### src/rtl/strace_fetch.sv
// strace_fetch: DTM-side initiator that pulls one trace line out of strace per fetch command.
// Define STRACE_FETCH_MAGIC_CHK_EN to check the magic register (0x12) before every fetch.
module strace_fetch #(
  parameter int POLL_MAX = 16,
  parameter int RESP_TMO = 64
) (
  input  logic        clk,
  input  logic        rst,
  input  logic        fetch_vld,
  output logic        fetch_rdy,
  output logic        req_vld,
  input  logic        req_rdy,
  output logic [1:0]  req_opt_code,
  output logic [6:0]  req_addr,
  output logic [31:0] req_data,
  input  logic        resp_vld,
  output logic        resp_rdy,
  input  logic [1:0]  resp_sta_code,
  input  logic [6:0]  resp_addr,
  input  logic [31:0] resp_data,
  output logic        out_vld,
  input  logic        out_rdy,
  output logic [2:0]  out_idx,
  output logic [31:0] out_data,
  output logic        out_last,
  output logic        done_vld,
  output logic [1:0]  done_sta
);

  localparam int PW = $clog2(POLL_MAX + 1);
  localparam int TW = $clog2(RESP_TMO + 1);
  localparam logic [PW-1:0] POLL_LIM = PW'(POLL_MAX);
  localparam logic [TW-1:0] TMO_LIM  = TW'(RESP_TMO);

  localparam logic [1:0]  OP_RD     = 2'b01;
  localparam logic [1:0]  OP_WR     = 2'b10;
  localparam logic [1:0]  STA_OK    = 2'b00;
  localparam logic [1:0]  STA_EMPTY = 2'b01;
  localparam logic [1:0]  STA_TMO   = 2'b10;
  localparam logic [1:0]  STA_ERR   = 2'b11;
  localparam logic [6:0]  A_CTRL    = 7'h10;
  localparam logic [6:0]  A_STAT    = 7'h11;
  localparam logic [6:0]  A_LINE    = 7'h20;
  localparam logic [31:0] WCR_DATA  = 32'h0000_0003;
  localparam logic [2:0]  LAST_IDX  = 3'd6;

  typedef enum logic [2:0] {
    S_IDLE, S_SR0, S_WCR, S_POLL, S_LINE, S_OUT, S_DONE
`ifdef STRACE_FETCH_MAGIC_CHK_EN
    , S_MAGIC
`endif
  } state_t;

`ifdef STRACE_FETCH_MAGIC_CHK_EN
  localparam logic [6:0]  A_MAGIC    = 7'h12;
  localparam logic [31:0] MAGIC_WORD = 32'hBEAF_CAFE;
  localparam state_t      S_FIRST    = S_MAGIC;
`else
  localparam state_t      S_FIRST    = S_SR0;
`endif

  // A response is rejected on an error code or when it echoes a different address.
  function automatic logic resp_bad(input logic [1:0] sta_code,
                                    input logic [6:0] echo_addr,
                                    input logic [6:0] sent_addr);
    return (sta_code != STA_OK) || (echo_addr != sent_addr);
  endfunction

  state_t          state, state_n;
  logic            wait_ph, wait_n;
  logic [2:0]      idx, idx_n;
  logic [PW-1:0]   poll_cnt, poll_n;
  logic [TW-1:0]   tmo_cnt, tmo_n;
  logic [31:0]     word, word_n;
  logic [1:0]      sta, sta_n;

  logic            req_en;
  logic [1:0]      op;
  logic [6:0]      addr;
  logic [31:0]     wdata;

  always_ff @(posedge clk or posedge rst) begin
    if (rst) begin
      state    <= S_IDLE;
      wait_ph  <= 1'b0;
      idx      <= '0;
      poll_cnt <= '0;
      tmo_cnt  <= '0;
      word     <= '0;
      sta      <= STA_OK;
    end else begin
      state    <= state_n;
      wait_ph  <= wait_n;
      idx      <= idx_n;
      poll_cnt <= poll_n;
      tmo_cnt  <= tmo_n;
      word     <= word_n;
      sta      <= sta_n;
    end
  end

  always_comb begin
    state_n = state;
    wait_n  = wait_ph;
    idx_n   = idx;
    poll_n  = poll_cnt;
    tmo_n   = tmo_cnt;
    word_n  = word;
    sta_n   = sta;
    req_en  = 1'b0;
    op      = OP_RD;
    addr    = A_STAT;
    wdata   = '0;

    case (state)
      S_IDLE: begin
        if (fetch_vld) begin
          state_n = S_FIRST;
          wait_n  = 1'b0;
          idx_n   = '0;
        end
      end
`ifdef STRACE_FETCH_MAGIC_CHK_EN
      S_MAGIC: begin
        req_en = 1'b1;
        addr   = A_MAGIC;
      end
`endif
      S_SR0, S_POLL: req_en = 1'b1;
      S_WCR: begin
        req_en = 1'b1;
        op     = OP_WR;
        addr   = A_CTRL;
        wdata  = WCR_DATA;
      end
      S_LINE: begin
        req_en = 1'b1;
        addr   = A_LINE + {4'b0000, idx};
      end
      // The next line read waits for the consumer, so back-pressure stalls strace traffic.
      S_OUT: begin
        if (out_rdy) begin
          if (idx == LAST_IDX) begin
            state_n = S_DONE;
            sta_n   = STA_OK;
          end else begin
            idx_n   = idx + 3'd1;
            state_n = S_LINE;
          end
        end
      end
      S_DONE:  state_n = S_IDLE;
      default: state_n = S_IDLE;
    endcase

    // Shared REQ/WAIT handshake for every request-issuing state.
    if (req_en) begin
      if (!wait_ph) begin
        if (req_rdy) begin
          wait_n = 1'b1;
          tmo_n  = '0;
        end
      end else if (resp_vld) begin
        wait_n = 1'b0;
        if (resp_bad(resp_sta_code, resp_addr, addr)) begin
          state_n = S_DONE;
          sta_n   = STA_ERR;
        end else begin
          case (state)
`ifdef STRACE_FETCH_MAGIC_CHK_EN
            S_MAGIC: begin
              if (resp_data == MAGIC_WORD) begin
                state_n = S_SR0;
              end else begin
                state_n = S_DONE;
                sta_n   = STA_ERR;
              end
            end
`endif
            S_SR0: begin
              if (resp_data[3]) begin
                state_n = S_DONE;
                sta_n   = STA_EMPTY;
              end else begin
                state_n = S_WCR;
              end
            end
            S_WCR: begin
              state_n = S_POLL;
              poll_n  = '0;
            end
            S_POLL: begin
              if (resp_data[1:0] == 2'b01) begin
                state_n = S_LINE;
                idx_n   = '0;
              end else begin
                poll_n = poll_cnt + PW'(1);
                if (poll_n == POLL_LIM) begin
                  state_n = S_DONE;
                  sta_n   = STA_TMO;
                end
              end
            end
            S_LINE: begin
              word_n  = resp_data;
              state_n = S_OUT;
            end
            default: ;
          endcase
        end
      end else begin
        tmo_n = tmo_cnt + TW'(1);
        if (tmo_n == TMO_LIM) begin
          state_n = S_DONE;
          sta_n   = STA_TMO;
          wait_n  = 1'b0;
        end
      end
    end
  end

  assign fetch_rdy    = (state == S_IDLE);
  assign req_vld      = req_en && !wait_ph;
  assign resp_rdy     = req_en && wait_ph;
  assign req_opt_code = req_vld ? op    : 2'b00;
  assign req_addr     = req_vld ? addr  : 7'h00;
  assign req_data     = req_vld ? wdata : 32'h0;
  assign out_vld      = (state == S_OUT);
  assign out_idx      = idx;
  assign out_data     = word;
  assign out_last     = out_vld && (idx == LAST_IDX);
  assign done_vld     = (state == S_DONE);
  assign done_sta     = done_vld ? sta : STA_OK;

endmodule
### config.mk
export PLATFORM = asap7
export DESIGN_NAME = strace_fetch
export DESIGN_NICKNAME = d
export VERILOG_FILES = /design/src/rtl/strace_fetch.sv
export SDC_FILE = /design/constraint.sdc
export NUM_CORES = 1
export LEC_CHECK = 0
export ABC_AREA = 1
export ABC_CLOCK_PERIOD_IN_PS = 350
export BUFFER_PORTS_ARGS = -buffer_cell BUFx2_ASAP7_75t_R
export CAP_MARGIN = 20
export CORE_MARGIN = 1.5
export CORE_UTILIZATION = 55
export CORNER = TC
export CTS_BUF_LIST = BUFx2_ASAP7_75t_R BUFx4_ASAP7_75t_R BUFx8_ASAP7_75t_R
export DETAILED_ROUTE_END_ITERATION = 10
export HOLD_SLACK_MARGIN = 10.0
export PLACE_DENSITY = 0.84
export SLEW_MARGIN = 30
export SYNTH_ARGS = -nofsm -noshare
export SYNTH_HDL_FRONTEND = slang
export SYNTH_SLANG_ARGS = --single-unit
### constraint.sdc
# times in ps, capacitances in fF
create_clock -name clk -period 350 [get_ports clk]
set_input_delay 0 -clock clk [delete_from_list [all_inputs] [get_ports clk]]
set_output_delay 0 -clock clk [all_outputs]
set_load 10 [all_outputs]
### Word-level counts from Yosys, hierarchy flattened

Index checks and enable logic that the tools add are counted.

| cells by class | value |
|---|---|
| $add $sub $neg | 4 |
| reduce and logical (&&, ||, !) cells | 13 |
| muxes and demuxes | 55 |
| eq/ne operators | 13 |
| bitwise logic cells | 1 |

Operator list:

| kind | count |
|---|---|
| $mux 3 | 19 |
| $mux 2 | 16 |
| $mux 32 | 1 |
| $mux 7 | 4 |
| $pmux 7 s2 | 1 |
| $eq 3x3->1 const B | 4 |
| $pmux 3 s4 | 1 |
| $pmux 5 s2 | 1 |
| $pmux 3 s3 | 1 |
| $mux 1 | 8 |
| $add 6x3->7 const A | 1 |
| $add 7x1->7 const B | 1 |
| $eq 7x7->1 const B | 1 |
| $ne 7x7->1 | 1 |
| $eq 3x2->1 const B | 2 |
| $pmux 3 s2 | 1 |
| $reduce_and 6->1 | 1 |
| $reduce_bool 2->1 | 3 |
| $add 5x1->5 const B | 1 |
| $eq 5x5->1 const B | 1 |
| $mux 5 | 1 |
| $reduce_and 5->1 | 1 |
| $ne 2x2->1 const B | 2 |
| $pmux 2 s2 | 1 |
| other kinds (10) | 12 |

| word-level totals | value |
|---|---|
| register bits | 53 |
| logic and storage cells | 93 |
| output and inout bits | 84 |

### Depth between registers and ports, before layout

Gate-level depths: netlist of the first run.

| logic depth | value |
|---|---|
| depth after elaboration | 11 |
| gate-level depth with buffers | 13 |
| depth with buffers taken out | 10 |

### Worst setup path after synthesis of the first run

No wires, ideal clock.

| timing path | value |
|---|---|
| path type | register to register |
| start point | register state[0] |
| end point | register word[10] (netlist: out_data[10]) |
| clock period less this slack | 354.8 ps |
| stages on the path, launching flop included | 13 |
| path slack | -4.8 ps |
| setup time | 24.9 ps |
| data arrival time | 329.9 ps |
| cell sequence | DFFASRHQNx1 -> BUFx6f -> INVx1 -> NOR3x1 -> NOR2x2 -> NAND2x2 -> NAND2x2 -> INVx4 -> NAND3x2 -> BUFx6f -> BUFx12f -> OAI21x1 -> NAND2x2 |

| between the ends | value |
|---|---|
| longest elaborated chain between the ends | 6 |
| elaborated cells between the ends (all ways) | 11 |
| those cells by class | 5 x eq/ne; 2 x mux; 1 x bitwise; 3 x reduce/logical |

RTL lines:

| element | RTL line | text |
|---|---|---|
| from (decl) | 69 | `state_t state, state_n;` |
| from (signal assigned) | 92 | `state <= state_n;` |
| $eq 3x3->1 / $eq 3x2->1 (equally long branches) | 115, 169 |  |
| $pmux 7 s2 | 115 | `case (state)` |
| $ne 7x7->1 | 66 | `return (sta_code != STA_OK) \|\| (echo_addr != sent_addr);` |
| $logic_or 1x1->1 | 66 |  |
| $not 1->1 (no line) | - |  |
| $reduce_and 5->1 (no line) (*) | - |  |
| to (signal assigned) | 97 | `word <= word_n;` |
| to (decl) | 74 | `logic [31:0] word, word_n;` |

Every way passes the cells marked *; elsewhere a longest branch is shown, timed or not.
A chain may end at the register's enable or synchronous reset.

### Worst setup path in the final report of the first run

| timing path | value |
|---|---|
| start point | register state[1] |
| end point | register word[10] (netlist: out_data[10]) |

The elaborated chain is that of the path after synthesis.

==> results.cfg, run 1 <==
[synthesis]
yosys_warnings = 1
yosysUniqueCellTypes = 33
syn_area_per_cell_um2 = 0.134
synthAdderAreaFrac = 0
synth_comb_area_leader = simple AND/OR/NAND/NOR gates
synth_xor_area_frac = 0.0107
synthArstFlopShare = 1.00
synth-main-ff-cell = DFFASRHQNx1
synth_compound_area_frac = 0.141
yosys.area_share.simple = 0.367
synthesis.area_um2 = 59.9
ys_ff_latch = 53
yosysSeqAreaShare = 0.336
synthCells = 447

[routing]
vias = 5152
detail-route-antenna-nets = 0
wl_mm = 1.69
drtIter0Drc = 157
drc = 0
avgRoutedWirePerCell_um = 2.03
viasPerCell = 6.18
first_pass_iters = 3

[critical_path]
slowest_stage = DFFASRHQNx1
crit_chain = BUFx3, INVx1, NAND3x1, NAND2x1, NAND3x2, INVx1, NOR2x1, NAND3x2, BUFx12f, OAI21x1, NAND2x2
cp.depth = 11
crit_required_ps = 394
endpoint_kind = flip-flop
reg2regPathDepth = 11
worst-setup-path-type = flip-flop to flip-flop
arrival_ps = 399
cp_max_fo = 29
r2r_slack_ps = -4
cp_num_buf_inv = 4
startpoint_type = flip-flop
slowest_delay_ps = 80
crit_family = simple AND/OR/NAND/NOR gates

[timing]
fin_crit_ps = 354
slew_viol_final = 0
setup_viol = 13
fin_skew_ps = 6.73
rsz0062_at_grt = true
final-hold-violation-count = 0
period_share = 1.01
fin_ws_ps = -4.47
slew_headroom = 0.501
fmax_mhz = 2820
setup_tns_ps = -30.1
tightest_slew_ps = 160

[global_routing]
gr-total-overflow = 0
grt_pass1_wl_mm = 2.53
grt_max_degree = 35
grt_pass1_vias = 4918
grt_util_all_layers = 0.108

[power]
comb_power_share = 0.690
p_per_area_mw_per_mm2 = 9130
power_mw = 0.756
swShare = 0.570
p_seq_frac = 0.196
p_int_mw = 0.325
clkPwrFrac = 0.114
ir_drop_uv = 4210
switchingPower_mw = 0.431
p_leak_nw = 64.9

[worst_hold_path]
hold_depth = 7
hp-class = input port to flip-flop

[finish]
nNetsFinal = 803
final_util = 0.775
drive_gt1_frac = 0.446
antennaDiodeCount = 0
finalNonFillerCells = 833
synthToLayoutAreaGrowth_pct = 38.3

[cts]
clock-sinks = 53
cts_root_buf = BUFx2
clock_latency_ps = 61
cts.htree.levels = 2
cts_buffer_depth = 2
cts.clk_slew.worst_paths_ps = 52
numCtsBuffers = 5
cts_tree = done

[placed_design]
dp.cells = 668
dp_worst_setup_slack_ps = 3.88
io_buffer_count = 98
gp_congestion = 0.532
dpl.hpwl_mm = 1.04

[die]
rows = 38
initial_core_util = 0.560
die-area_um2 = 180
io_pins = 131
coreArea_um2 = 107
die_h_um = 13.4
die_width_um = 13.4

[outcome]
status = finished with violations
failed_checks = negative setup slack

[run]
drv_cap = 0
-- per-stage QoR --
stage | area, µm² | hold WS, ps
global route | 82.8 | 12.2
finish | 82.8 | 13.0
detailed placement | 69.8 | 18.1
CTS | 80.9 | -13.4
global placement | 69.3 | 25.1
floorplan | 63.5 | 6.30
-- kinds of logic (layout without fill, tap and decap cells) --
logic type / after synthesis / after routing
compound gates: 76 / 76
xor+xnor: 4 / 4
buf+inv: 127 / 354
flops: 53 / 53
other cells: 2 / 85
simple gates: 185 / 185
-- path summary, 6_finish.rpt --
kind | to | startpoint
worst max-delay path | out_data[10] | state[1]
worst min-delay path | out_idx[1] | fetch_vld
worst max register to register | out_data[10] | state[1]
worst min register to register | out_data[31] | out_data[31]
max in group asynchronous | out_idx[2] | rst
min in group asynchronous | out_data[7] | rst
-- synth_stat cells (3+ instances only) --
master / n / area share
NOR2x2: 3 / 0.0073
NOR3x1: 5 / 0.013
NAND2x1: 41 / 0.060
INVx1: 70 / 0.051
BUFx12f: 5 / 0.022
NAND3x1: 43 / 0.12
OR3x1: 6 / 0.0088
AND3x1: 17 / 0.025
NOR2x1: 30 / 0.044
OA21x2: 3 / 0.0051
BUFx2: 40 / 0.049
AOI21x1: 6 / 0.012
NAND2x2: 25 / 0.061
BUFx6f: 5 / 0.012
AND2x2: 10 / 0.015
OAI21x1: 47 / 0.092
AO21x1: 15 / 0.022
DFFASRHQNx1: 53 / 0.34
-- final cells by class --
type | count | area [µm²]
Multi-Input combinational cell | 265 | 31.3
Fill cell | 470 | 24.1
Timing Repair Buffer | 273 | 21.3
Sequential cell | 53 | 20.1
Tie cell | 85 | 3.72
Inverter | 73 | 3.35
Tap cell | 76 | 2.22
Clock inverter | 3 | 0.510
Clock buffer | 5 | 0.365
-- what timing repair did --
item,CTS,global route
setup buffers,2,6
hold endpoints to repair,81,6
endpoints found under the setup margin,4,36
pin swaps,0,5
gates resized for setup,5,11
hold buffers,137,12
-- layer usage --
metal  up-vias  part of all wire  wire, µm  global-route usage
M7           -                 0         0                   0
M4          77              0.10       173              0.0272
M6           0                 0         0                   0
M1        1905                 -         -                   -
M2        2757              0.30       510               0.218
M3         413              0.55       922               0.247
M5           0             0.050        85              0.0296
-- layout by cell type, fill, tap and decap left out, types with 10 or more instances in the layout --
| master | Yosys | final |
|---|---|---|
| NAND2x1 | 41 | 41 |
| TIELOx1 | 1 | 32 |
| DFFASRHQNx1 | 53 | 53 |
| AND2x2 | 10 | 10 |
| INVx1 | 70 | 68 |
| OAI21x1 | 47 | 47 |
| TIEHIx1 | 1 | 53 |
| BUFx2 | 40 | 251 |
| BUFx3 | 2 | 18 |
| AO21x1 | 15 | 15 |
| NAND2x2 | 25 | 25 |
| AND3x1 | 17 | 17 |
| NOR2x1 | 30 | 28 |
| NAND3x1 | 43 | 42 |
-- power by group through the flow --
stage | logic (mW) | registers [mW] | clock network, mW
final | 0.522 | 0.148 | 0.0864
after global routing | 0.540 | 0.149 | 0.0921
after CTS | 0.488 | 0.148 | 0.0857
after detailed placement | 0.452 | 0.152 | 0
after global placement | 0.447 | 0.152 | 0
after floorplan | 0.391 | 0.149 | 0
-- tightest hold or removal path: stages --
cell     delay, ps
BUFx2           13
BUFx2           15
BUFx2           17
AO32x1          20
INVx1           12
OAI21x1          9
NOR2x1          10
-- flip-flops by register name, summed over array words and instances, names as in the netlist --
register / cells
sta: 2
state: 3
wait_ph: 1
poll_cnt: 5
out_data: 32
out_idx: 3
tmo_cnt: 7
Note: power is estimated with default switching activity, not from simulation.
==> run 2, diff against run 1 <==
--- a/config.mk
+++ b/config.mk
@@ -15,7 +15,8 @@
 export CTS_BUF_LIST = BUFx2_ASAP7_75t_R BUFx4_ASAP7_75t_R BUFx8_ASAP7_75t_R
 export DETAILED_ROUTE_END_ITERATION = 10
 export HOLD_SLACK_MARGIN = 10.0
-export PLACE_DENSITY = 0.84
+export PLACE_DENSITY = 0.95
+export SKIP_LAST_GASP = 1
 export SLEW_MARGIN = 30
 export SYNTH_ARGS = -nofsm -noshare
 export SYNTH_HDL_FRONTEND = slang
==> results.cfg, run 2 (synthesized netlist as in run 1, its figures left out) <==
[placed_design]
dpl.hpwl_mm = 1.06
gp_congestion = 0.538
io_buffer_count = 98
dp.cells = 668

[cts]
cts_root_buf = BUFx2
clock_latency_ps = 65
cts.htree.levels = 2
cts_tree = done
clock-sinks = 53
numCtsBuffers = 5
cts_buffer_depth = 2
cts.clk_slew.worst_paths_ps = 57

[power]
ir_drop_uv = 4840
p_per_area_mw_per_mm2 = 9140
power_mw = 0.774
p_leak_nw = 68.8

[timing]
rsz0062_at_grt = true
fin_skew_ps = 7.09
setup_viol = 2
fin_crit_ps = 352
fmax_mhz = 2840
period_share = 1.01
slew_viol_final = 0
slew_headroom = 0.490
fin_ws_ps = -2.43
final-hold-violation-count = 0
tightest_slew_ps = 163

[routing]
m2_length_um = 541
wl_m3_mm = 1.06
wl_m4_um = 213
top_layer = M5
vias = 5544
drtIter0Drc = 97
detail-route-antenna-nets = 0
drc = 0
wl_mm = 1.90
avgRoutedWirePerCell_um = 2.24
viasPerCell = 6.53
first_pass_iters = 4

[finish]
antennaDiodeCount = 0
drive_gt1_frac = 0.459
finalNonFillerCells = 849
final_cell_mix = BUFx2 (254), INVx1 (67), DFFASRHQNx1 (53), TIEHIx1 (53), OAI21x1 (47)
largest_reg_flops = 32
synthToLayoutAreaGrowth_pct = 41.4
final_common_cell = BUFx2
nNetsFinal = 819

[critical_path]
worst-setup-path-type = flip-flop to flip-flop
slowest_stage = DFFASRHQNx1
crit_chain = BUFx3, NAND2x2, NOR2x2, NOR2x2, OAI21x1, NAND2x1, NOR2x1, NAND3x2, BUFx12f, OAI21x1, NAND2x2
endpoint_kind = flip-flop
cp_max_fo = 6
crit_required_ps = 395
r2r_slack_ps = -2
slowest_delay_ps = 76
startpoint_type = flip-flop
arrival_ps = 398

[die]
die_h_um = 13.4
io_pins = 131
die-area_um2 = 180
rows = 38
die_width_um = 13.4
initial_core_util = 0.560
coreArea_um2 = 107

[global_routing]
gr-total-overflow = 0
grt_max_degree = 35
grt_pass1_wl_mm = 2.61
grt_util_all_layers = 0.112
grt_pass1_vias = 4979

[outcome]
failed_checks = negative setup slack
status = finished with violations

[worst_hold_path]
hp-class = input port to flip-flop

[run]
drv_cap = 0
## run 2: cell types whose count changed in the layout (fill, tap and decap cells not counted), moves of 2 or more
cell,change
INVx2,+2
BUFx2,+3
BUFx4f,+3
BUFx3,+7
## run 2: path summary, 6_finish.rpt
kind / startpoint / end / depth (start not counted)
max in group asynchronous: rst / out_data[6] / 7
min in group asynchronous: rst / out_data[7] / 7
min: req_rdy / wait_ph / 6
min reg2reg: out_data[3] / out_data[3] / 3
max reg2reg: state[0] / out_data[19] / 11
max: state[0] / out_data[19] / 11
## run 2: cell type report
type / instances / area, µm²
multi-input cells: 265 / 31.3
repair buffers: 289 / 23.1
fillers: 364 / 22.3
flip-flops and latches: 53 / 20.1
tie cells: 85 / 3.72
inverters: 73 / 3.35
well taps: 76 / 2.22
clock inverters: 3 / 0.525
clock buffers: 5 / 0.365
## run 2: layer usage
metal,vias up,track usage
M1,1938,-
M2,2955,0.218
M3,551,0.264
M4,100,0.0264
M5,0,0.0282
M6,0,0
M7,-,0
## run 2: where the power goes
part / internal [mW] / total, mW / switching [mW]
clock network: 0.0207 / 0.0894 / 0.0687
registers: 0.133 / 0.147 / 0.0134
logic: 0.178 / 0.538 / 0.360
## run 2: worst max-delay path, delay by kind of cell, from the launching register on
kind	cells	cell delay, ps
buffers and inverters	2	56
flip-flops	1	76
AND/OR/NAND/NOR	7	156
AO/OA/AOI/OAI	2	37
## run 2: repair_timing
action	in CTS	in global routing
pin swaps	0	9
endpoints found under the hold margin	104	7
gates resized for setup	4	21
gates cloned	0	4
hold buffers	138	14
endpoints found under the setup margin	37	40
setup buffers	4	13
## run 2: stage by stage
step / instance area (µm²) / TNS [ps] / hold slack, ps / worst slack, ps / util
floorplan: 63.5 / 0 / 6.30 / 1.81 / -
global placement: 69.2 / 0 / 25.3 / 9.57 / 0.647
detailed placement: 69.7 / -14.8 / 21.1 / -2.86 / 0.652
CTS: 81.1 / 0 / -12.2 / 2.20 / 0.758
global route: 84.7 / -260 / 11.0 / -12.1 / 0.792
finish: 84.7 / -3.30 / 14.1 / -2.43 / 0.792
